File: config.mk
export PLATFORM = asap7
export DESIGN_NAME = spi_xfer_sequencer_flat
export DESIGN_NICKNAME = d
export VERILOG_FILES = /design/src/rtl/spi_xfer_sequencer_if.sv /design/src/rtl/spi_xfer_sequencer.sv /design/src/flat_wrapper.sv
export SDC_FILE = /design/constraint.sdc
export NUM_CORES = 1
export LEC_CHECK = 0
export ABC_AREA = 1
export BUFFER_PORTS_ARGS = -buffer_cell BUFx2_ASAP7_75t_R
export CAP_MARGIN = 20
export CORE_AREA = 1 1 14.8 9.5
export CORNER = BC
export DETAILED_ROUTE_END_ITERATION = 8
export DIE_AREA = 0 0 15.8 10.5
export PLACE_DENSITY = 0.71
export SLEW_MARGIN = 15
export SYNTH_ARGS = -nofsm -noshare
export SYNTH_HDL_FRONTEND = slang
export SYNTH_SLANG_ARGS = --single-unit
File: constraint.sdc
# times in ps, capacitances in fF
create_clock -name clk -period 260 [get_ports clk]
set_input_delay 13 -clock clk [delete_from_list [all_inputs] [get_ports clk]]
set_output_delay 13 -clock clk [all_outputs]
set_load 5 [all_outputs]
File: src/rtl/spi_xfer_sequencer_if.sv
// Bundle between the requesters, the sequencer and the SPI master interface.
// The sequencer uses the slave modport. The requester/SPI side uses the master modport.
`timescale 1ns/1ps
interface spi_xfer_sequencer_if #(
  parameter int NREQ = 4
);
  logic [NREQ-1:0]   req;
  logic [4*NREQ-1:0] req_cfg;
  logic [8*NREQ-1:0] req_tx;
  logic [NREQ-1:0]   grant;
  logic [NREQ-1:0]   done;
  logic [7:0]        rx_data;
  logic              busy;
  logic              spi_enable;
  logic              spi_cpol;
  logic              spi_cpha;
  logic [1:0]        spi_clk_sel;
  logic [7:0]        spi_master_data_in;
  logic [7:0]        spi_master_data_out;

  modport slave (
    input  req, req_cfg, req_tx, spi_master_data_out,
    output grant, done, rx_data, busy,
           spi_enable, spi_cpol, spi_cpha, spi_clk_sel, spi_master_data_in
  );

  modport master (
    output req, req_cfg, req_tx, spi_master_data_out,
    input  grant, done, rx_data, busy,
           spi_enable, spi_cpol, spi_cpha, spi_clk_sel, spi_master_data_in
  );
endinterface

File: src/rtl/spi_xfer_sequencer.sv
// Round-robin sequencer sharing one SPI master among NREQ requesters.
// It latches the owner's mode and TX byte at grant and times enable by clk_sel.
// It captures the received byte and returns it with a one-cycle done pulse.
`timescale 1ns/1ps
module spi_xfer_sequencer #(
  parameter int NREQ      = 4,
  parameter int SETUP_CYC = 2,
  parameter int XFER_CYC0 = 22,
  parameter int XFER_CYC1 = 44,
  parameter int XFER_CYC2 = 175,
  parameter int XFER_CYC3 = 350,
  parameter int GAP_CYC   = 2,
  parameter int CNT_W     = 10
) (
  input logic clk,
  input logic reset,
  spi_xfer_sequencer_if.slave bus
);

  localparam int PTR_W = (NREQ > 1) ? $clog2(NREQ) : 1;

  typedef enum logic [2:0] {IDLE, SETUP, XFER, CAPTURE, GAP} state_t;

  state_t            state_q, state_d;
  logic [CNT_W-1:0]  cnt_q, cnt_d;
  logic [PTR_W-1:0]  ptr_q, ptr_d;
  logic [PTR_W-1:0]  owner_q, owner_d;
  logic [3:0]        cfg_q, cfg_d;
  logic [7:0]        tx_q, tx_d;
  logic [7:0]        rx_q, rx_d;
  logic [NREQ-1:0]   grant_q, grant_d;
  logic [NREQ-1:0]   done_q, done_d;

  logic              pick_found;
  logic [PTR_W-1:0]  pick_idx;
  logic [3:0]        pick_cfg;
  logic [7:0]        pick_tx;

  // Counter reload for the enable-high phase, chosen by the latched clk_sel.
  function automatic logic [CNT_W-1:0] xferReload(input logic [1:0] sel);
    case (sel)
      2'd0:    xferReload = CNT_W'(XFER_CYC0 - 1);
      2'd1:    xferReload = CNT_W'(XFER_CYC1 - 1);
      2'd2:    xferReload = CNT_W'(XFER_CYC2 - 1);
      default: xferReload = CNT_W'(XFER_CYC3 - 1);
    endcase
  endfunction

  // Round-robin pick: the first set request at or above ptr, else the first set request from 0.
  always_comb begin
    pick_found = 1'b0;
    pick_idx   = '0;
    pick_cfg   = '0;
    pick_tx    = '0;
    for (int k = 0; k < NREQ; k++) begin
      if (!pick_found && bus.req[k] && (k >= int'(ptr_q))) begin
        pick_found = 1'b1;
        pick_idx   = PTR_W'(k);
      end
    end
    for (int k = 0; k < NREQ; k++) begin
      if (!pick_found && bus.req[k]) begin
        pick_found = 1'b1;
        pick_idx   = PTR_W'(k);
      end
    end
    for (int k = 0; k < NREQ; k++) begin
      if (pick_idx == PTR_W'(k)) begin
        pick_cfg = bus.req_cfg[4*k +: 4];
        pick_tx  = bus.req_tx[8*k +: 8];
      end
    end
  end

  // State register and datapath registers. Reset aborts any transfer immediately.
  always_ff @(posedge clk) begin
    if (reset) begin
      state_q <= IDLE;
      cnt_q   <= '0;
      ptr_q   <= '0;
      owner_q <= '0;
      cfg_q   <= '0;
      tx_q    <= '0;
      rx_q    <= '0;
      grant_q <= '0;
      done_q  <= '0;
    end else begin
      state_q <= state_d;
      cnt_q   <= cnt_d;
      ptr_q   <= ptr_d;
      owner_q <= owner_d;
      cfg_q   <= cfg_d;
      tx_q    <= tx_d;
      rx_q    <= rx_d;
      grant_q <= grant_d;
      done_q  <= done_d;
    end
  end

  // Next-state logic. The counter is reloaded with (phase length - 1) on every state entry.
  always_comb begin
    state_d = state_q;
    cnt_d   = cnt_q;
    ptr_d   = ptr_q;
    owner_d = owner_q;
    cfg_d   = cfg_q;
    tx_d    = tx_q;
    rx_d    = rx_q;
    grant_d = grant_q;
    done_d  = '0;
    case (state_q)
      IDLE: begin
        if (pick_found) begin
          state_d = SETUP;
          cnt_d   = CNT_W'(SETUP_CYC - 1);
          owner_d = pick_idx;
          cfg_d   = pick_cfg;
          tx_d    = pick_tx;
          grant_d = NREQ'(1) << pick_idx;
        end
      end
      SETUP: begin
        if (cnt_q == '0) begin
          state_d = XFER;
          cnt_d   = xferReload(cfg_q[1:0]);
        end else begin
          cnt_d = cnt_q - 1'b1;
        end
      end
      XFER: begin
        if (cnt_q == '0) begin
          state_d = CAPTURE;
        end else begin
          cnt_d = cnt_q - 1'b1;
        end
      end
      CAPTURE: begin
        state_d = GAP;
        cnt_d   = CNT_W'(GAP_CYC - 1);
        rx_d    = bus.spi_master_data_out;
        done_d  = grant_q;
        grant_d = '0;
        ptr_d   = (int'(owner_q) == NREQ - 1) ? '0 : owner_q + 1'b1;
      end
      GAP: begin
        if (cnt_q == '0) begin
          state_d = IDLE;
        end else begin
          cnt_d = cnt_q - 1'b1;
        end
      end
      default: state_d = IDLE;
    endcase
  end

  // Outputs decoded from registered state, so enable and busy are glitch-free.
  always_comb begin
    bus.spi_enable         = (state_q == XFER);
    bus.busy               = (state_q != IDLE);
    bus.grant              = grant_q;
    bus.done               = done_q;
    bus.rx_data            = rx_q;
    bus.spi_cpha           = cfg_q[3];
    bus.spi_cpol           = cfg_q[2];
    bus.spi_clk_sel        = cfg_q[1:0];
    bus.spi_master_data_in = tx_q;
  end

endmodule
File: src/flat_wrapper.sv
// flat-port wrapper written by rule: the top's interface ports become plain ports
module spi_xfer_sequencer_flat 
#(
  parameter int NREQ      = 4,
  parameter int SETUP_CYC = 2,
  parameter int XFER_CYC0 = 22,
  parameter int XFER_CYC1 = 44,
  parameter int XFER_CYC2 = 175,
  parameter int XFER_CYC3 = 350,
  parameter int GAP_CYC   = 2,
  parameter int CNT_W     = 10
)
  (clk, reset, bus_req, bus_req_cfg, bus_req_tx, bus_spi_master_data_out, bus_grant, bus_done, bus_rx_data, bus_busy, bus_spi_enable, bus_spi_cpol, bus_spi_cpha, bus_spi_clk_sel, bus_spi_master_data_in);
  spi_xfer_sequencer_if #(.NREQ(NREQ)) bus_i ();
  input logic clk;
  input logic reset;
  input wire logic [$bits(bus_i.req)-1:0] bus_req;
  input wire logic [$bits(bus_i.req_cfg)-1:0] bus_req_cfg;
  input wire logic [$bits(bus_i.req_tx)-1:0] bus_req_tx;
  input wire logic [$bits(bus_i.spi_master_data_out)-1:0] bus_spi_master_data_out;
  output wire logic [$bits(bus_i.grant)-1:0] bus_grant;
  output wire logic [$bits(bus_i.done)-1:0] bus_done;
  output wire logic [$bits(bus_i.rx_data)-1:0] bus_rx_data;
  output wire logic [$bits(bus_i.busy)-1:0] bus_busy;
  output wire logic [$bits(bus_i.spi_enable)-1:0] bus_spi_enable;
  output wire logic [$bits(bus_i.spi_cpol)-1:0] bus_spi_cpol;
  output wire logic [$bits(bus_i.spi_cpha)-1:0] bus_spi_cpha;
  output wire logic [$bits(bus_i.spi_clk_sel)-1:0] bus_spi_clk_sel;
  output wire logic [$bits(bus_i.spi_master_data_in)-1:0] bus_spi_master_data_in;
  assign bus_i.req = bus_req;
  assign bus_i.req_cfg = bus_req_cfg;
  assign bus_i.req_tx = bus_req_tx;
  assign bus_i.spi_master_data_out = bus_spi_master_data_out;
  assign bus_grant = bus_i.grant;
  assign bus_done = bus_i.done;
  assign bus_rx_data = bus_i.rx_data;
  assign bus_busy = bus_i.busy;
  assign bus_spi_enable = bus_i.spi_enable;
  assign bus_spi_cpol = bus_i.spi_cpol;
  assign bus_spi_cpha = bus_i.spi_cpha;
  assign bus_spi_clk_sel = bus_i.spi_clk_sel;
  assign bus_spi_master_data_in = bus_i.spi_master_data_in;
  spi_xfer_sequencer #(.NREQ(NREQ), .SETUP_CYC(SETUP_CYC), .XFER_CYC0(XFER_CYC0), .XFER_CYC1(XFER_CYC1), .XFER_CYC2(XFER_CYC2), .XFER_CYC3(XFER_CYC3), .GAP_CYC(GAP_CYC), .CNT_W(CNT_W)) u_core (.clk(clk), .reset(reset), .bus(bus_i));
endmodule
## After elaboration in Yosys (flattened, before gate mapping)

Index checks and enable logic that the tools add are counted.

- Add/subtract/negate cells: 2
- Order comparisons: 3
- Equality and inequality tests: 15
- Shift operators: 1
- Muxes and demuxes: 36
- Bitwise logic cells: 1
- Reduce and logical (&&, ||, !) cells: 30

Operators by type and width:

| operator | number |
|---|---|
| 10-bit case mux with 4 select lines | 1 |
| 8-bit 2-to-1 mux | 4 |
| 10-bit 2-to-1 mux | 3 |
| 9-bit case mux with 3 select lines | 1 |
| 4-bit 2-to-1 mux | 5 |
| 3-bit case mux with 5 select lines | 1 |
| 2-bit 2-to-1 mux | 7 |
| 3-bit 2-to-1 mux | 4 |
| 1-bit logical AND | 10 |
| 10-bit logical NOT | 1 |
| 10-bit by 1-bit subtractor with 10-bit output, second input constant | 1 |
| 1-bit 2-to-1 mux | 9 |
| 2-bit by 1-bit != test with 1-bit output, second input constant | 4 |
| 4-bit case mux with 2 select lines | 1 |
| 1-bit logical NOT | 7 |
| 2-bit by 1-bit equality test with 1-bit output, second input constant | 3 |
| 2-bit equality test, second input constant | 3 |
| 3-bit by 2-bit equality test with 1-bit output, second input constant | 2 |
| 1-bit by 2-bit greater-or-equal comparator with 1-bit output, first input constant | 2 |
| 2-bit logical NOT | 2 |
| 2-bit AND reduction | 2 |
| 4-bit AND reduction | 1 |
| 4-bit nonzero test | 1 |
| 2-bit OR reduction | 2 |
| other kinds (11) | 11 |

- Bits in registers: 45
- Input port bits: 62
- Output and inout bits: 30
- Logic and storage cells: 97

## Depth between registers and ports, before layout

Gate-level depths: netlist of run 1.

- Word-level depth: 31
- Depth in mapped cells: 10
- Mapped depth without buffers: 10

## Least setup slack after synthesis of run 1

OpenSTA, ideal clock, no wires.

- Path type: reg2reg
- From: register u_core.cnt_q[0]
- To: register u_core.cnt_q[0]
- Arrival time: 206.7 ps
- Slack: 38.0 ps
- Cell stages (with the launch flop): 9
- Path buffers: 0
- Cell sequence: DFFHQNx1 > NAND2x2 > NOR2x2 > NAND3x2 > NOR3x2 > NAND3x2 > OAI21x1 > AO21x1 > NOR2x2

- Word-level cells in the longest chain between the ends: 3
- Elaborated cells between the ends (all ways): 7
- Those cells by class: 1 x add/sub; 1 x eq/ne; 3 x mux; 2 x reduce/logical

Ends and longest elaborated chain:

| what | RTL line | text |
|---|---|---|
| start: declaration | spi_xfer_sequencer.sv:25 | `logic [CNT_W-1:0] cnt_q, cnt_d;` |
| start signal: assignment | spi_xfer_sequencer.sv:89 | `cnt_q <= cnt_d;` |
| 10-bit by 1-bit subtractor with 10-bit output or 10-bit logical NOT (tied branches) | -- |  |
| 10-bit 2-to-1 mux, or another cell as far along | spi_xfer_sequencer.sv:123 | `if (cnt_q == '0) begin` |
| 10-bit case mux with 4 select lines or 3-bit AND reduction (tied branches) | -- |  |

Parallel ways exist; a longest one is shown, timed or not. The select of a mux whose other input is x is not followed.
A chain may end at the register's enable or synchronous reset.

## Worst setup path in the final report of run 1

- From: register u_core.ptr_q[0]
- To: register u_core.tx_q[6] (netlist: u_core.bus.spi_master_data_in[6])

- Word-level cells in the longest chain between the ends: 31
- Elaborated cells between the ends (all ways): 44
- Those cells by class: 3 x order compare; 3 x eq/ne; 19 x mux; 19 x reduce/logical

Ends and longest elaborated chain:

| what | RTL line | text |
|---|---|---|
| start: declaration | spi_xfer_sequencer.sv:26 | `logic [PTR_W-1:0] ptr_q, ptr_d;` |
| start signal: assignment | spi_xfer_sequencer.sv:90 | `ptr_q <= ptr_d;` |
| 1-bit by 2-bit greater-or-equal comparator with 1-bit output | spi_xfer_sequencer.sv:56 | `if (!pick_found && bus.req[k] && (k >= int'(ptr_q))) begin` |
| 1-bit logical AND | spi_xfer_sequencer.sv:56 |  |
| 1-bit 2-to-1 mux | spi_xfer_sequencer.sv:56 |  |
| 1-bit logical NOT | spi_xfer_sequencer.sv:56 |  |
| 1-bit logical AND (2 in series) | spi_xfer_sequencer.sv:56 |  |
| 1-bit 2-to-1 mux | spi_xfer_sequencer.sv:56 |  |
| 1-bit logical NOT | spi_xfer_sequencer.sv:56 |  |
| 1-bit logical AND (2 in series) | spi_xfer_sequencer.sv:56 |  |
| [10 not listed] | -- |  |
| 1-bit logical NOT | spi_xfer_sequencer.sv:62 | `if (!pick_found && bus.req[k]) begin` |
| 1-bit logical AND | spi_xfer_sequencer.sv:62 |  |
| 1-bit 2-to-1 mux | spi_xfer_sequencer.sv:62 |  |
| 1-bit logical NOT | spi_xfer_sequencer.sv:62 |  |
| 1-bit logical AND | spi_xfer_sequencer.sv:62 |  |
| 2-bit 2-to-1 mux | spi_xfer_sequencer.sv:62 |  |
| 2-bit logical NOT | spi_xfer_sequencer.sv:68 | `if (pick_idx == PTR_W'(k)) begin` |
| 8-bit 2-to-1 mux (4 in series) | spi_xfer_sequencer.sv:68 |  |
| end signal: assignment | spi_xfer_sequencer.sv:93 | `tx_q <= tx_d;` |
| end: declaration | spi_xfer_sequencer.sv:29 | `logic [7:0] tx_q, tx_d;` |

Parallel ways exist; a longest one is shown, timed or not.

==> summary.txt, run 1 <==
Detailed routing
  – First-pass DRT Iterations: 3
  – DRC marker count from the first detailed-route iteration: 49
  – Number of vias after detailed routing: 3546
  – Number of vias per cell: 6.18
  – DRC violation count after routing: 0
  – WL final: 959 um
  – WL/cell: 1.67 um
  – Post-route antenna net violation count: 0

STA
  – Number of max-slew violations in the final report: 0
  – Setup_tns: 0 ps
  – Highest Clock Rate: 4.05 GHz
  – Period utilization: 94.9%
  – RSZ-0062 raised after global routing: false
  – Final critical delay including setup and external delays: 247 ps
  – Worst Max-Slew Pin Slew: 76.6 ps
  – Maximum clock skew at final layout: 2.63 ps
  – Final setup fails: 0
  – Hold Fails Final Rpt: 0
  – Remaining max-slew budget at the tightest pin: 76.1%

CTS
  – Insertion delay to the later sink of the worst-skew pair: 44 ps
  – Clock sink total: 45
  – H-tree levels: 2
  – Number of clock buffers inserted by TritonCTS: 5
  – Master cell of the clock root buffer: BUFx4_ASAP7_75t_R
  – Clock tree from TritonCTS: done
  – Clock transition at the registers of the reported paths: 20 ps
  – Buffers from clock root to sink, at most: 2

Die
  – Die height: 10.5 um
  – Die extent in x: 15.8 um
  – Full die area: 166 um^2
  – Starting density of the core: 35.9%
  – Number of standard-cell rows in the floorplan: 31
  – Num ports: 92
  – Core box area: 115 um^2

Placed design
  – Dpl hpwl: 727 um
  – RePlAce Congestion: 0.543
  – Buffers added on ports: 91

Yosys
  – Share of Yosys cell area claimed by the top area cell type: 31.7%
  – Synth Warn #: 1
  – Sequential share of the synthesized area: 31.7%
  – Distinct cells, synth: 26
  – Dominant cell type by area after synthesis: DFFHQNx1_ASAP7_75t_R
  – Post-Synthesis Cell Area: 41.4 um^2
  – Number of instances in the synthesized netlist: 343
  – Flip-flop and latch count after synthesis: 45
  – Average cell area after synthesis: 0.121 um^2
  – Leading post-synthesis cells by cell area: DFFHQNx1_ASAP7_75t_R 32%, AOI21x1_ASAP7_75t_R 17%, AO21x1_ASAP7_75t_R 6.6%
  – Mapped Nets: 405

GRT
  – M2 Use GR: 15.6%
  – Number of global-route vias before repair: 3545
  – First-pass GRT wire length: 1.56 mm
  – Residual overflow from global routing: 0
  – Layer carrying the most global-route usage: M2
  – M3 demand-to-capacity share in global routing: 14.2%
  – Maximum number of pins on one net before global-route repair: 24
  – M4 track demand over resource: 3.60%
  – All-Layer GR Usage: 7.29%

Worst setup path
  – Timing startpoint of the critical path: u_core.ptr_q[0]
  – Reg-to-reg critical path startpoint: u_core.ptr_q[0]
  – Nature of the critical path endpoint: register
  – Worst-case register-to-register setup slack: 13 ps
  – Startpoint types: register
  – Arrival time at the worst endpoint: 290 ps
  – Worst r2r path cells: 11
  – Required time of the critical path: 303 ps
  – Path type of the worst setup path: register to register
  – Max Fanout on Critical Path: 23
  – Critical R2R Capture: u_core.bus.spi_master_data_in[6]

Cells and area
  – Post-Route Utilization: 48.8%
  – Antenna Diode Count: 0
  – Most common cell after layout, fill and taps aside: BUFx2_ASAP7_75t_R
  – Net count, final: 573
  – Fillers: 543
  – Highest-count cells in the layout ignoring fill and taps: 170 x BUFx2_ASAP7_75t_R, 59 x AOI21x1_ASAP7_75t_R, 54 x INVx1_ASAP7_75t_R
  – Area used by sequential logic in the layout: 13.1 um^2
  – Growth of design area from synthesis to finish: 35.8%
  – Fraction of layout cells with a size suffix above 1: 48.4%
  – Multi-input logic area: 24.9 um^2

Outcome
  – Status: finished, final reports clean

Pwr
  – Power density of the placed cells: 33400 nW/um^2
  – VDD IR-drop max: 8700 uV
  – Pleak: 0.0343 uW

Min path
  – Hold-critical path depth: 5
  – Type of the most critical hold path: input port to register
  – Worst min-delay path endpoint: u_core.bus.spi_master_data_in[3]
  – Origin of the worst min-delay path: bus_req_tx[11]

Run
  – Total of max-cap violations: 0
## worst max-delay path by stage
stage          slack, ps  cells after the start                               end
2_1_floorplan         38                      8                   u_core.cnt_q[0]
3_3_place_gp          30                      8                   u_core.cnt_q[0]
3_5_place_dp          25                      8                   u_core.cnt_q[0]
4_1_cts                6                     11  u_core.bus.spi_master_data_in[2]
5_1_grt                5                     11  u_core.bus.spi_master_data_in[5]
6_report              13                     11  u_core.bus.spi_master_data_in[6]
## through the flow
stage / instance area, um^2 / hold WS [ps] / std cells / worst slack (ps) / total power, uW
final: 56.2 / 3.94 / 574 / 13.3 / 1880
after global placement: 49.2 / 29.9 / 487 / 29.8 / 1600
after global routing: 56.2 / 3.90 / 574 / 4.75 / 1940
after detailed placement: 49.2 / 30.1 / 487 / 24.6 / 1610
after floorplan: 41.4 / 17.0 / 343 / 38.0 / 1470
after CTS: 55.9 / 3.23 / 572 / 6.50 / 1870
## kinds of logic (layout without fill, tap and decap cells)
group	count (synthesis)	count (layout)	share of synthesized area (%)
compound gates	130	130	33.8
simple gates	90	90	22.6
xor+xnor	9	9	3.49
buf+inv	69	238	8.49
flops	45	45	31.7
## routing by layer
metal	vias up	wire length (um)
M4	74	89
M5	0	58
M7	-	0
M1	1450	-
M6	0	0
M2	1831	367
M3	191	444
## report_power, final
group          internal, uW  switching, uW  leakage, uW
combinational           518            660       0.0260
sequential              419           81.4      0.00731
clock                   107           90.0     0.000924
total                  1040            831       0.0343
## timing repair
| action | in CTS | in global routing |
|---|---|---|
| endpoints found under the setup margin | 0 | 10 |
| hold endpoints to repair | 23 | 0 |
| setup buffers | 0 | 2 |
| hold buffers | 77 | 0 |
| resized for setup | 0 | 3 |
## synth_stat cells (all sizes together)
| cell type | count |
|---|---|
| AO21 | 31 |
| DFFHQN | 45 |
| AOI21 | 59 |
| OAI21 | 13 |
| AO22 | 1 |
| XOR2 | 7 |
| AOI22 | 1 |
| OR2 | 3 |
| XNOR2 | 2 |
| AND2 | 19 |
| NOR3 | 5 |
| OA21 | 23 |
| OA211 | 2 |
| NAND3 | 6 |
| INV | 55 |
| BUF | 14 |
| NAND2 | 23 |
| AND3 | 13 |
| NOR2 | 21 |
## critical path, stage by stage, from the launching register on
cell                  delay (ps)
DFFHQNx1_ASAP7_75t_R          52
AOI21x1_ASAP7_75t_R           16
OAI21x1_ASAP7_75t_R           16
NOR2x1_ASAP7_75t_R            18
NAND3x1_ASAP7_75t_R           26
NAND2x2_ASAP7_75t_R           18
BUFx4f_ASAP7_75t_R            26
AO21x1_ASAP7_75t_R            22
AOI21x1_ASAP7_75t_R            9
BUFx2_ASAP7_75t_R             15
AOI21x1_ASAP7_75t_R            6
BUFx2_ASAP7_75t_R             14
## final cells by class
type / count / share of cell area, %
inverter: 55 / 4.31
tap: 62 / 3.22
sequential: 45 / 23.4
clock buffer: 8 / 1.95
multi-input combinational: 229 / 44.2
timing repair buffer: 175 / 22.9
## registers in the layout, indices dropped and copies added, names as in the netlist
signal / cells
u_core.owner_q: 2
u_core.cnt_q: 10
u_core.cfg_q: 4
u_core.bus.grant: 4
u_core.bus.spi_master_data_in: 8
u_core.state_q: 3
u_core.bus.rx_data: 8
u_core.bus.done: 4
u_core.ptr_q: 2
(Power assumes the default switching activity.)
==> run 2: changes to the inputs <==
--- a/config.mk
+++ b/config.mk
@@ -5,15 +5,13 @@
 export SDC_FILE = /design/constraint.sdc
 export NUM_CORES = 1
 export LEC_CHECK = 0
-export ABC_AREA = 1
 export BUFFER_PORTS_ARGS = -buffer_cell BUFx2_ASAP7_75t_R
 export CAP_MARGIN = 20
-export CORE_AREA = 1 1 14.8 9.5
+export CORE_AREA = 1 1 14.7 9.5
 export CORNER = BC
 export DETAILED_ROUTE_END_ITERATION = 8
-export DIE_AREA = 0 0 15.8 10.5
-export PLACE_DENSITY = 0.71
-export SLEW_MARGIN = 15
+export DIE_AREA = 0 0 15.7 10.5
+export PLACE_DENSITY = 0.7
 export SYNTH_ARGS = -nofsm -noshare
 export SYNTH_HDL_FRONTEND = slang
 export SYNTH_SLANG_ARGS = --single-unit
==> run 2 against run 1 <==
Flip-flop and latch count is the same; clock power shrank 19%; critical path type unchanged; sequential power shrank 3%; register-to-register slack gained 29 ps; clock skew shrank 0.12 ps; cell count shrank 17%; wire length grew 0.21%; worst setup slack gained 29 ps; via count shrank 5.4%; design area shrank 11%; synthesized cell count shrank 8.7%; combinational power shrank 20%; critical endpoint is now u_core.cfg_q[0].
==> summary.txt, run 2 <==
Yosys
  – Share of synthesized registers carrying an async set or reset: 0% (unchanged)
  – Flip-flop and latch count after synthesis: 45 (unchanged)
  – Sequential share of the synthesized area: 32.2% (+0.50 points)
  – Synth Warn #: 1 (unchanged)
  – Number of instances in the synthesized netlist: 313 (-8.7%)
  – Primary flip-flop cell chosen by synthesis mapping: DFFHQNx1_ASAP7_75t_R
  – Dominant cell type by area after synthesis: DFFHQNx1_ASAP7_75t_R
  – Distinct cells, synth: 36 (+38%)
  – Mapped Nets: 375 (-7.4%)
  – Leading post-synthesis cells by cell area: DFFHQNx1_ASAP7_75t_R 32%, AND4x1_ASAP7_75t_R 7.0%, OA31x2_ASAP7_75t_R 6.4%
  – Post-Synthesis Cell Area: 40.7 um^2 (-1.5%)
  – Most instantiated library cell after synthesis: DFFHQNx1_ASAP7_75t_R
  – Share of Yosys cell area claimed by the top area cell type: 32.2% (+0.50 points)
  – Average cell area after synthesis: 0.130 um^2 (+7.9%)
  – Commonest cells post-synth: 45 x DFFHQNx1_ASAP7_75t_R, 44 x INVx1_ASAP7_75t_R, 28 x AND4x1_ASAP7_75t_R

STA
  – Period utilization: 83.6% (-11 points)
  – RSZ-0062 raised after global routing: false
  – Maximum clock skew at final layout: 2.52 ps (-0.115 ps)
  – Number of max-slew violations in the final report: 0 (unchanged)
  – Highest Clock Rate: 4.60 GHz (+13%)
  – Setup_tns: 0 ps (unchanged)
  – Hold Fails Final Rpt: 0 (unchanged)
  – Remaining max-slew budget at the tightest pin: 66.7% (-9.4 points)
  – Worst Max-Slew Pin Slew: 106 ps (+29.9 ps)
  – Final critical delay including setup and external delays: 217 ps (-29.2 ps)
  – Final setup fails: 0 (unchanged)

Outcome
  – Status: finished, final reports clean

Placed design
  – Number of placed instances with taps included: 444 (-8.8%)
  – Dpl hpwl: 696 um (-4.3%)
  – Buffers added on ports: 91 (unchanged)
  – RePlAce Congestion: 0.562 (+3.5%)
  – Instance area at placement: 47.1 um^2 (-4.2%)

Detailed routing
  – M2 Routed Length: 421 um (+15%)
  – WL final: 961 um (+0.21%)
  – Number of vias per cell: 7.04 (+14%)
  – DR WL M4: 93 um (+4.5%)
  – First-pass DRT Iterations: 4 (+1)
  – Post-route antenna net violation count: 0 (unchanged)
  – Number of vias after detailed routing: 3356 (-5.4%)
  – DRC violation count after routing: 0 (unchanged)
  – DRC marker count from the first detailed-route iteration: 128 (+160%)
  – Top sig layer: M5
  – WL/cell: 2.01 um (+21%)
  – M3 WL: 401 um (-9.7%)

CTS
  – Clock transition at the registers of the reported paths: 19 ps (-2 ps)
  – Clock tree from TritonCTS: done
  – Buffers from clock root to sink, at most: 2 (unchanged)
  – Insertion delay to the later sink of the worst-skew pair: 43 ps (about the same)
  – Number of clock buffers inserted by TritonCTS: 5 (unchanged)
  – H-tree levels: 2 (unchanged)
  – Post-CTS setup repair buffer count: 0 (unchanged)
  – Master cell of the clock root buffer: BUFx4_ASAP7_75t_R
  – Number of gates resized after cts: 0 (unchanged)
  – Hold-fix buffers, CTS: 26 (-66%)
  – Clock sink total: 45 (unchanged)

Cells and area
  – Fillers: 579 (+6.6%)
  – Highest-count cells in the layout ignoring fill and taps: 117 x BUFx2_ASAP7_75t_R, 45 x DFFHQNx1_ASAP7_75t_R, 44 x INVx1_ASAP7_75t_R
  – Number of flip-flops under the largest register name: 10 (unchanged)
  – Final instance area: 49.8 um^2 (-11%)
  – Post-Route Utilization: 43.6% (-5.2 points)
  – Fraction of layout cells with a size suffix above 1: 50.8% (+2.4 points)
  – Number of standard cells in the layout, taps in and fillers out: 477 (-17%)
  – Most common cell after layout, fill and taps aside: BUFx2_ASAP7_75t_R
  – Antenna Diode Count: 0 (unchanged)
  – Net count, final: 477 (-17%)
  – Reg with most FFs: u_core.cnt_q
  – Growth of design area from synthesis to finish: 22.3%

Die
  – Die height: 10.5 um (unchanged)
  – Core box area: 114 um^2 (-0.78%)
  – Starting density of the core: 35.6% (-0.28 points)
  – Full die area: 165 um^2 (-0.63%)
  – Num ports: 92 (unchanged)
  – Number of standard-cell rows in the floorplan: 31 (unchanged)
  – Die extent in x: 15.7 um (-0.63%)

Min path
  – Type of the most critical hold path: input port to register
  – Hold-critical path depth: 4 (-1)

GRT
  – First-pass GRT wire length: 1.51 mm (-3.8%)
  – Number of global-route vias before repair: 3156 (-11%)
  – Residual overflow from global routing: 0 (unchanged)
  – All-Layer GR Usage: 7.05% (-0.24 points)
  – Maximum number of pins on one net before global-route repair: 31 (+29%)

Pwr
  – VDD IR-drop max: 8000 uV (-8.1%)
  – Power density of the placed cells: 31900 nW/um^2 (-4.5%)
  – Pleak: 0.0302 uW (-12%)

Run
  – Total of max-cap violations: 0 (unchanged)

Worst setup path
  – Worst-case register-to-register setup slack: 43 ps (+29 ps)
  – Required time of the critical path: 296 ps (-7 ps)
  – Max Fanout on Critical Path: 19 (-17%)
  – Nature of the critical path endpoint: register
  – Path type of the worst setup path: register to register
  – Arrival time at the worst endpoint: 254 ps (-36 ps)
  – Startpoint types: register
  – Worst r2r path cells: 5 (-6)
run 2: cell types whose count changed in the layout (fill, tap and decap cells not counted), moves of 10 or more:
| cell | delta |
|---|---|
| AOI21x1_ASAP7_75t_R | -55 |
| OA211x2_ASAP7_75t_R | +15 |
| BUFx2_ASAP7_75t_R | -53 |
| AND4x1_ASAP7_75t_R | +28 |
| AND2x2_ASAP7_75t_R | -12 |
| NOR2x1_ASAP7_75t_R | -15 |
| AO21x1_ASAP7_75t_R | -18 |
| AO221x1_ASAP7_75t_R | +15 |
| INVx1_ASAP7_75t_R | -10 |
| OA31x2_ASAP7_75t_R | +12 |
| OAI21x1_ASAP7_75t_R | -11 |
run 2: stage by stage:
step | hold slack, ps | worst slack [ps] | power (uW)
after floorplan | 26.4 | 57.8 | 1250
after CTS | 2.19 | 45.6 | 1590
after global placement | 29.3 | 49.8 | 1390
after global routing | 1.98 | 36.6 | 1640
after detailed placement | 30.5 | 47.0 | 1400
final | 2.28 | 42.5 | 1590
run 2: routing by layer:
layer	up-vias	track usage, %
M2	1752	17.4
M7	-	0
M4	61	2.95
M1	1329	-
M6	0	0
M5	0	1.76
M3	214	12.3
run 2: area by class of cell:
class                   count  area [um^2]  share of cell area [%]
inverters                  46         2.04                    4.10
clock buffers               6        0.744                    1.49
flip-flops and latches     45         13.1                    26.3
repair buffers            122         8.97                    18.0
well taps                  62         1.81                    3.63
clock inverters             1       0.0729                   0.146
multi-input cells         195         23.1                    46.3
run 2: critical path, stage by stage (launching register included):
cell,delay (ps)
DFFHQNx1_ASAP7_75t_R,64
AND3x2_ASAP7_75t_R,29
NAND2x1_ASAP7_75t_R,49
AO221x1_ASAP7_75t_R,31
OA31x2_ASAP7_75t_R,22
BUFx2_ASAP7_75t_R,12
run 2: path summary, 6_finish.rpt:
kind                            start            endpoint
setup / recovery    u_core.state_q[2]     u_core.cfg_q[0]
hold / removal                  reset     u_core.cnt_q[5]
setup reg to reg    u_core.state_q[2]     u_core.cfg_q[0]
hold reg to reg   u_core.bus.grant[1]  u_core.bus.done[1]
run 2: cell families (layout without fill, tap and decap cells):
logic type      after synthesis  count (layout)  synth area share (%)
buf+inv                      73             175                  11.2
xor+xnor                      9               9                  3.58
flops                        45              45                  32.2
simple gates                 94              94                  22.9
compound gates               92              92                  30.2
run 2: power breakdown:
group / switching (uW) / internal (uW)
Sequential: 77.1 / 407
Combinational: 471 / 472
Clock: 85.6 / 74.3
==> run 3: changes to the inputs <==
--- a/config.mk
+++ b/config.mk
@@ -11,7 +11,7 @@
 export CORNER = BC
 export DETAILED_ROUTE_END_ITERATION = 8
 export DIE_AREA = 0 0 15.7 10.5
-export PLACE_DENSITY = 0.7
+export PLACE_DENSITY = 0.72
 export SYNTH_ARGS = -nofsm -noshare
 export SYNTH_HDL_FRONTEND = slang
 export SYNTH_SLANG_ARGS = --single-unit
==> constraint.sdc (replaced) <==
# times in ps, capacitances in fF
create_clock -name clk -period 180 [get_ports clk]
set_input_delay 9 -clock clk [delete_from_list [all_inputs] [get_ports clk]]
set_output_delay 9 -clock clk [all_outputs]
set_load 5 [all_outputs]
==> run 3 against run 2 <==
The flow now finishes with violations (setup timing); total power up 59%; clock power increased by 87%; cell count increased by 20%; wire length is 20% higher; count of clock-buffer cells in the layout did not move; flip-flop and latch count did not move; maximum frequency is 15% higher; non-clock buffer count is 92 higher; design area grew 17%; worst hold slack worse by 1.3 ps; global-route usage increased by 1.3 points.
==> summary.txt, run 3 (synthesis gave the netlist of run 2 again) <==
Outcome
  – Status: finished, violations left
  – Failing checks: setup timing

Detailed routing
  – First-pass DRT Iterations: 4 (unchanged)
  – Number of vias per cell: 6.95 (-1.2%)
  – Post-route antenna net violation count: 0 (unchanged)
  – DRC marker count from the first detailed-route iteration: 151 (+18%)
  – WL/cell: 2.02 um (+0.49%)
  – DRC violation count after routing: 0 (unchanged)
  – Number of vias after detailed routing: 3975 (+18%)
  – WL final: 1.16 mm (+20%)

Cells and area
  – Fillers: 521 (-10%)
  – Number of standard cells in the layout, taps in and fillers out: 572 (+20%)
  – Net count, final: 571 (+20%)
  – Highest-count cells in the layout ignoring fill and taps: 167 x BUFx2_ASAP7_75t_R, 44 x INVx1_ASAP7_75t_R, 42 x DFFHQNx1_ASAP7_75t_R
  – Reg with most FFs: u_core.cnt_q
  – Number of flip-flops under the largest register name: 10 (unchanged)
  – Growth of design area from synthesis to finish: 43.7%
  – Multi-input logic area: 23.4 um^2 (+1.4%)
  – Area used by sequential logic in the layout: 13.2 um^2 (+0.33%)
  – Fraction of layout cells with a size suffix above 1: 60.8% (+9.9 points)
  – Antenna Diode Count: 0 (unchanged)
  – Most common cell after layout, fill and taps aside: BUFx2_ASAP7_75t_R

CTS
  – Buffers from clock root to sink, at most: 2 (unchanged)
  – H-tree levels: 2 (unchanged)
  – Number of clock buffers inserted by TritonCTS: 5 (unchanged)
  – Master cell of the clock root buffer: BUFx4_ASAP7_75t_R
  – Clock tree from TritonCTS: done
  – Clock transition at the registers of the reported paths: 22 ps (+3 ps)
  – Clock sink total: 45 (unchanged)
  – Insertion delay to the later sink of the worst-skew pair: 44 ps (about the same)

Min path
  – Type of the most critical hold path: input port to register

STA
  – Number of max-slew violations in the final report: 0 (unchanged)
  – Worst-case hold slack: 0.963 ps (-1.31 ps)
  – Remaining max-slew budget at the tightest pin: 83.7% (+17 points)
  – Worst-case setup margin in the final layout: -8.45 ps (-51.0 ps)
  – Maximum clock skew at final layout: 2.67 ps (+0.152 ps)
  – RSZ-0062 raised after global routing: true
  – Highest Clock Rate: 5.31 GHz (+15%)
  – Worst Max-Slew Pin Slew: 52.2 ps (-54.3 ps)
  – Final critical delay including setup and external delays: 188 ps (-29.0 ps)
  – Hold Fails Final Rpt: 0 (unchanged)
  – Period utilization: 105% (+21 points)
  – Final setup fails: 7 (+7)

Placed design
  – Buffers added on ports: 91 (unchanged)
  – Number of placed instances with taps included: 477 (+7.4%)
  – Dpl hpwl: 765 um (+9.9%)
  – RePlAce Congestion: 0.543 (-3.4%)
  – Dpl ws: -8.44 ps (-55.4 ps)

Die
  – Die extent in x: 15.7 um (unchanged)
  – Die height: 10.5 um (unchanged)
  – Starting density of the core: 35.6% (unchanged)
  – Full die area: 165 um^2 (unchanged)
  – Core box area: 114 um^2 (unchanged)
  – Num ports: 92 (unchanged)
  – Number of standard-cell rows in the floorplan: 31 (unchanged)

Pwr
  – Power density of the placed cells: 43000 nW/um^2 (+35%)
  – Logic pwr share: 62.0% (+2.6 points)
  – Clock network fraction of design power: 11.9% (+1.8 points)
  – Net Sw Power: 974 uW (+54%)
  – Switch share: 38.7% (-1.3 points)
  – VDD IR-drop max: 10400 uV (+30%)
  – Sequential Power Share: 26.1% (-4.4 points)
  – Total internal power: 1540 uW (+62%)
  – Pleak: 0.0383 uW (+27%)

Worst setup path
  – Required time of the critical path: 217 ps (-79 ps)
  – Max Fanout on Critical Path: 7 (-12)
  – Nature of the critical path endpoint: register
  – Path type of the worst setup path: register to register
  – Startpoint types: register
  – Arrival time at the worst endpoint: 225 ps (-28 ps)

GRT
  – First-pass GRT wire length: 1.78 mm (+18%)
  – Residual overflow from global routing: 0 (unchanged)
  – All-Layer GR Usage: 8.37% (+1.3 points)
  – Number of global-route vias before repair: 3773 (+20%)
  – Maximum number of pins on one net before global-route repair: 30 (-3.2%)

Run
  – Total of max-cap violations: 0 (unchanged)
[run 3: cell count changes in the layout (fill, tap and decap cells not counted), sizes merged]
| cell | before | now |
|---|---|---|
| OA21 | 18 | 19 |
| OA211 | 17 | 18 |
| BUF | 128 | 220 |
| CKINVDC | 0 | 1 |
[run 3: final timing paths]
check | startpoint | end | slack (ps) | depth (start not counted)
max reg2reg | u_core.cnt_q[0] | u_core.cnt_q[4] | -8 | 5
min | bus_req_tx[17] | u_core.bus.spi_master_data_in[1] | 1 | 4
min reg2reg | u_core.bus.grant[3] | u_core.bus.done[3] | 43 | 2
max | u_core.cnt_q[0] | u_core.cnt_q[4] | -8 | 5
[run 3: stage by stage]
stage	util [%]	area (um^2)	TNS [ps]	total power [uW]
5_1_grt	51.2	58.5	-62.4	2590
3_5_place_dp	44.1	50.4	-67.4	2110
4_1_cts	50.5	57.7	-22.3	2480
6_report	51.2	58.5	-41.7	2520
3_3_place_gp	44.1	50.4	-37.9	2100
2_1_floorplan	-	40.9	-60.8	1810
[run 3: final cells by class]
type,instances,share of cell area [%]
inverters,46,3.49
clock buffers,6,1.62
multi-input cells,197,40.0
flip-flops and latches,45,22.5
clock inverters,2,0.722
well taps,62,3.09
repair buffers,214,28.6
[run 3: what timing repair did]
action / CTS / global route
setup buffers: 3 / 5
cloned: 1 / 2
endpoints found under the hold margin: 27 / 2
gates resized for setup: 3 / 3
pin swaps: 3 / 13
endpoints found under the setup margin: 13 / 27
hold buffers: 74 / 2
[run 3: power by group through the flow]
stage	sequential, uW	clock (uW)	combinational, uW
global placement	674	0	1420
global route	662	313	1620
floorplan	663	0	1140
CTS	658	301	1520
finish	657	299	1560
detailed placement	675	0	1430
[run 3: per-layer routing]
layer  GRT usage, %  wire length (um)  vias to the layer above
M7                0                 0                        -
M6                0                 7                        0
M5             2.67                67                        2
M4             2.92               151                       77
M3             16.0               510                      355
M2             19.1               420                     2017
M1                -                 -                     1524
[run 3: critical path: stages, from the launching register on]
cell and delay (ps):
DFFHQNx2_ASAP7_75t_R 49, AND5x2_ASAP7_75t_R 37, AND2x4_ASAP7_75t_R 17, AND5x2_ASAP7_75t_R 30
AO221x1_ASAP7_75t_R 26, AND3x2_ASAP7_75t_R 20
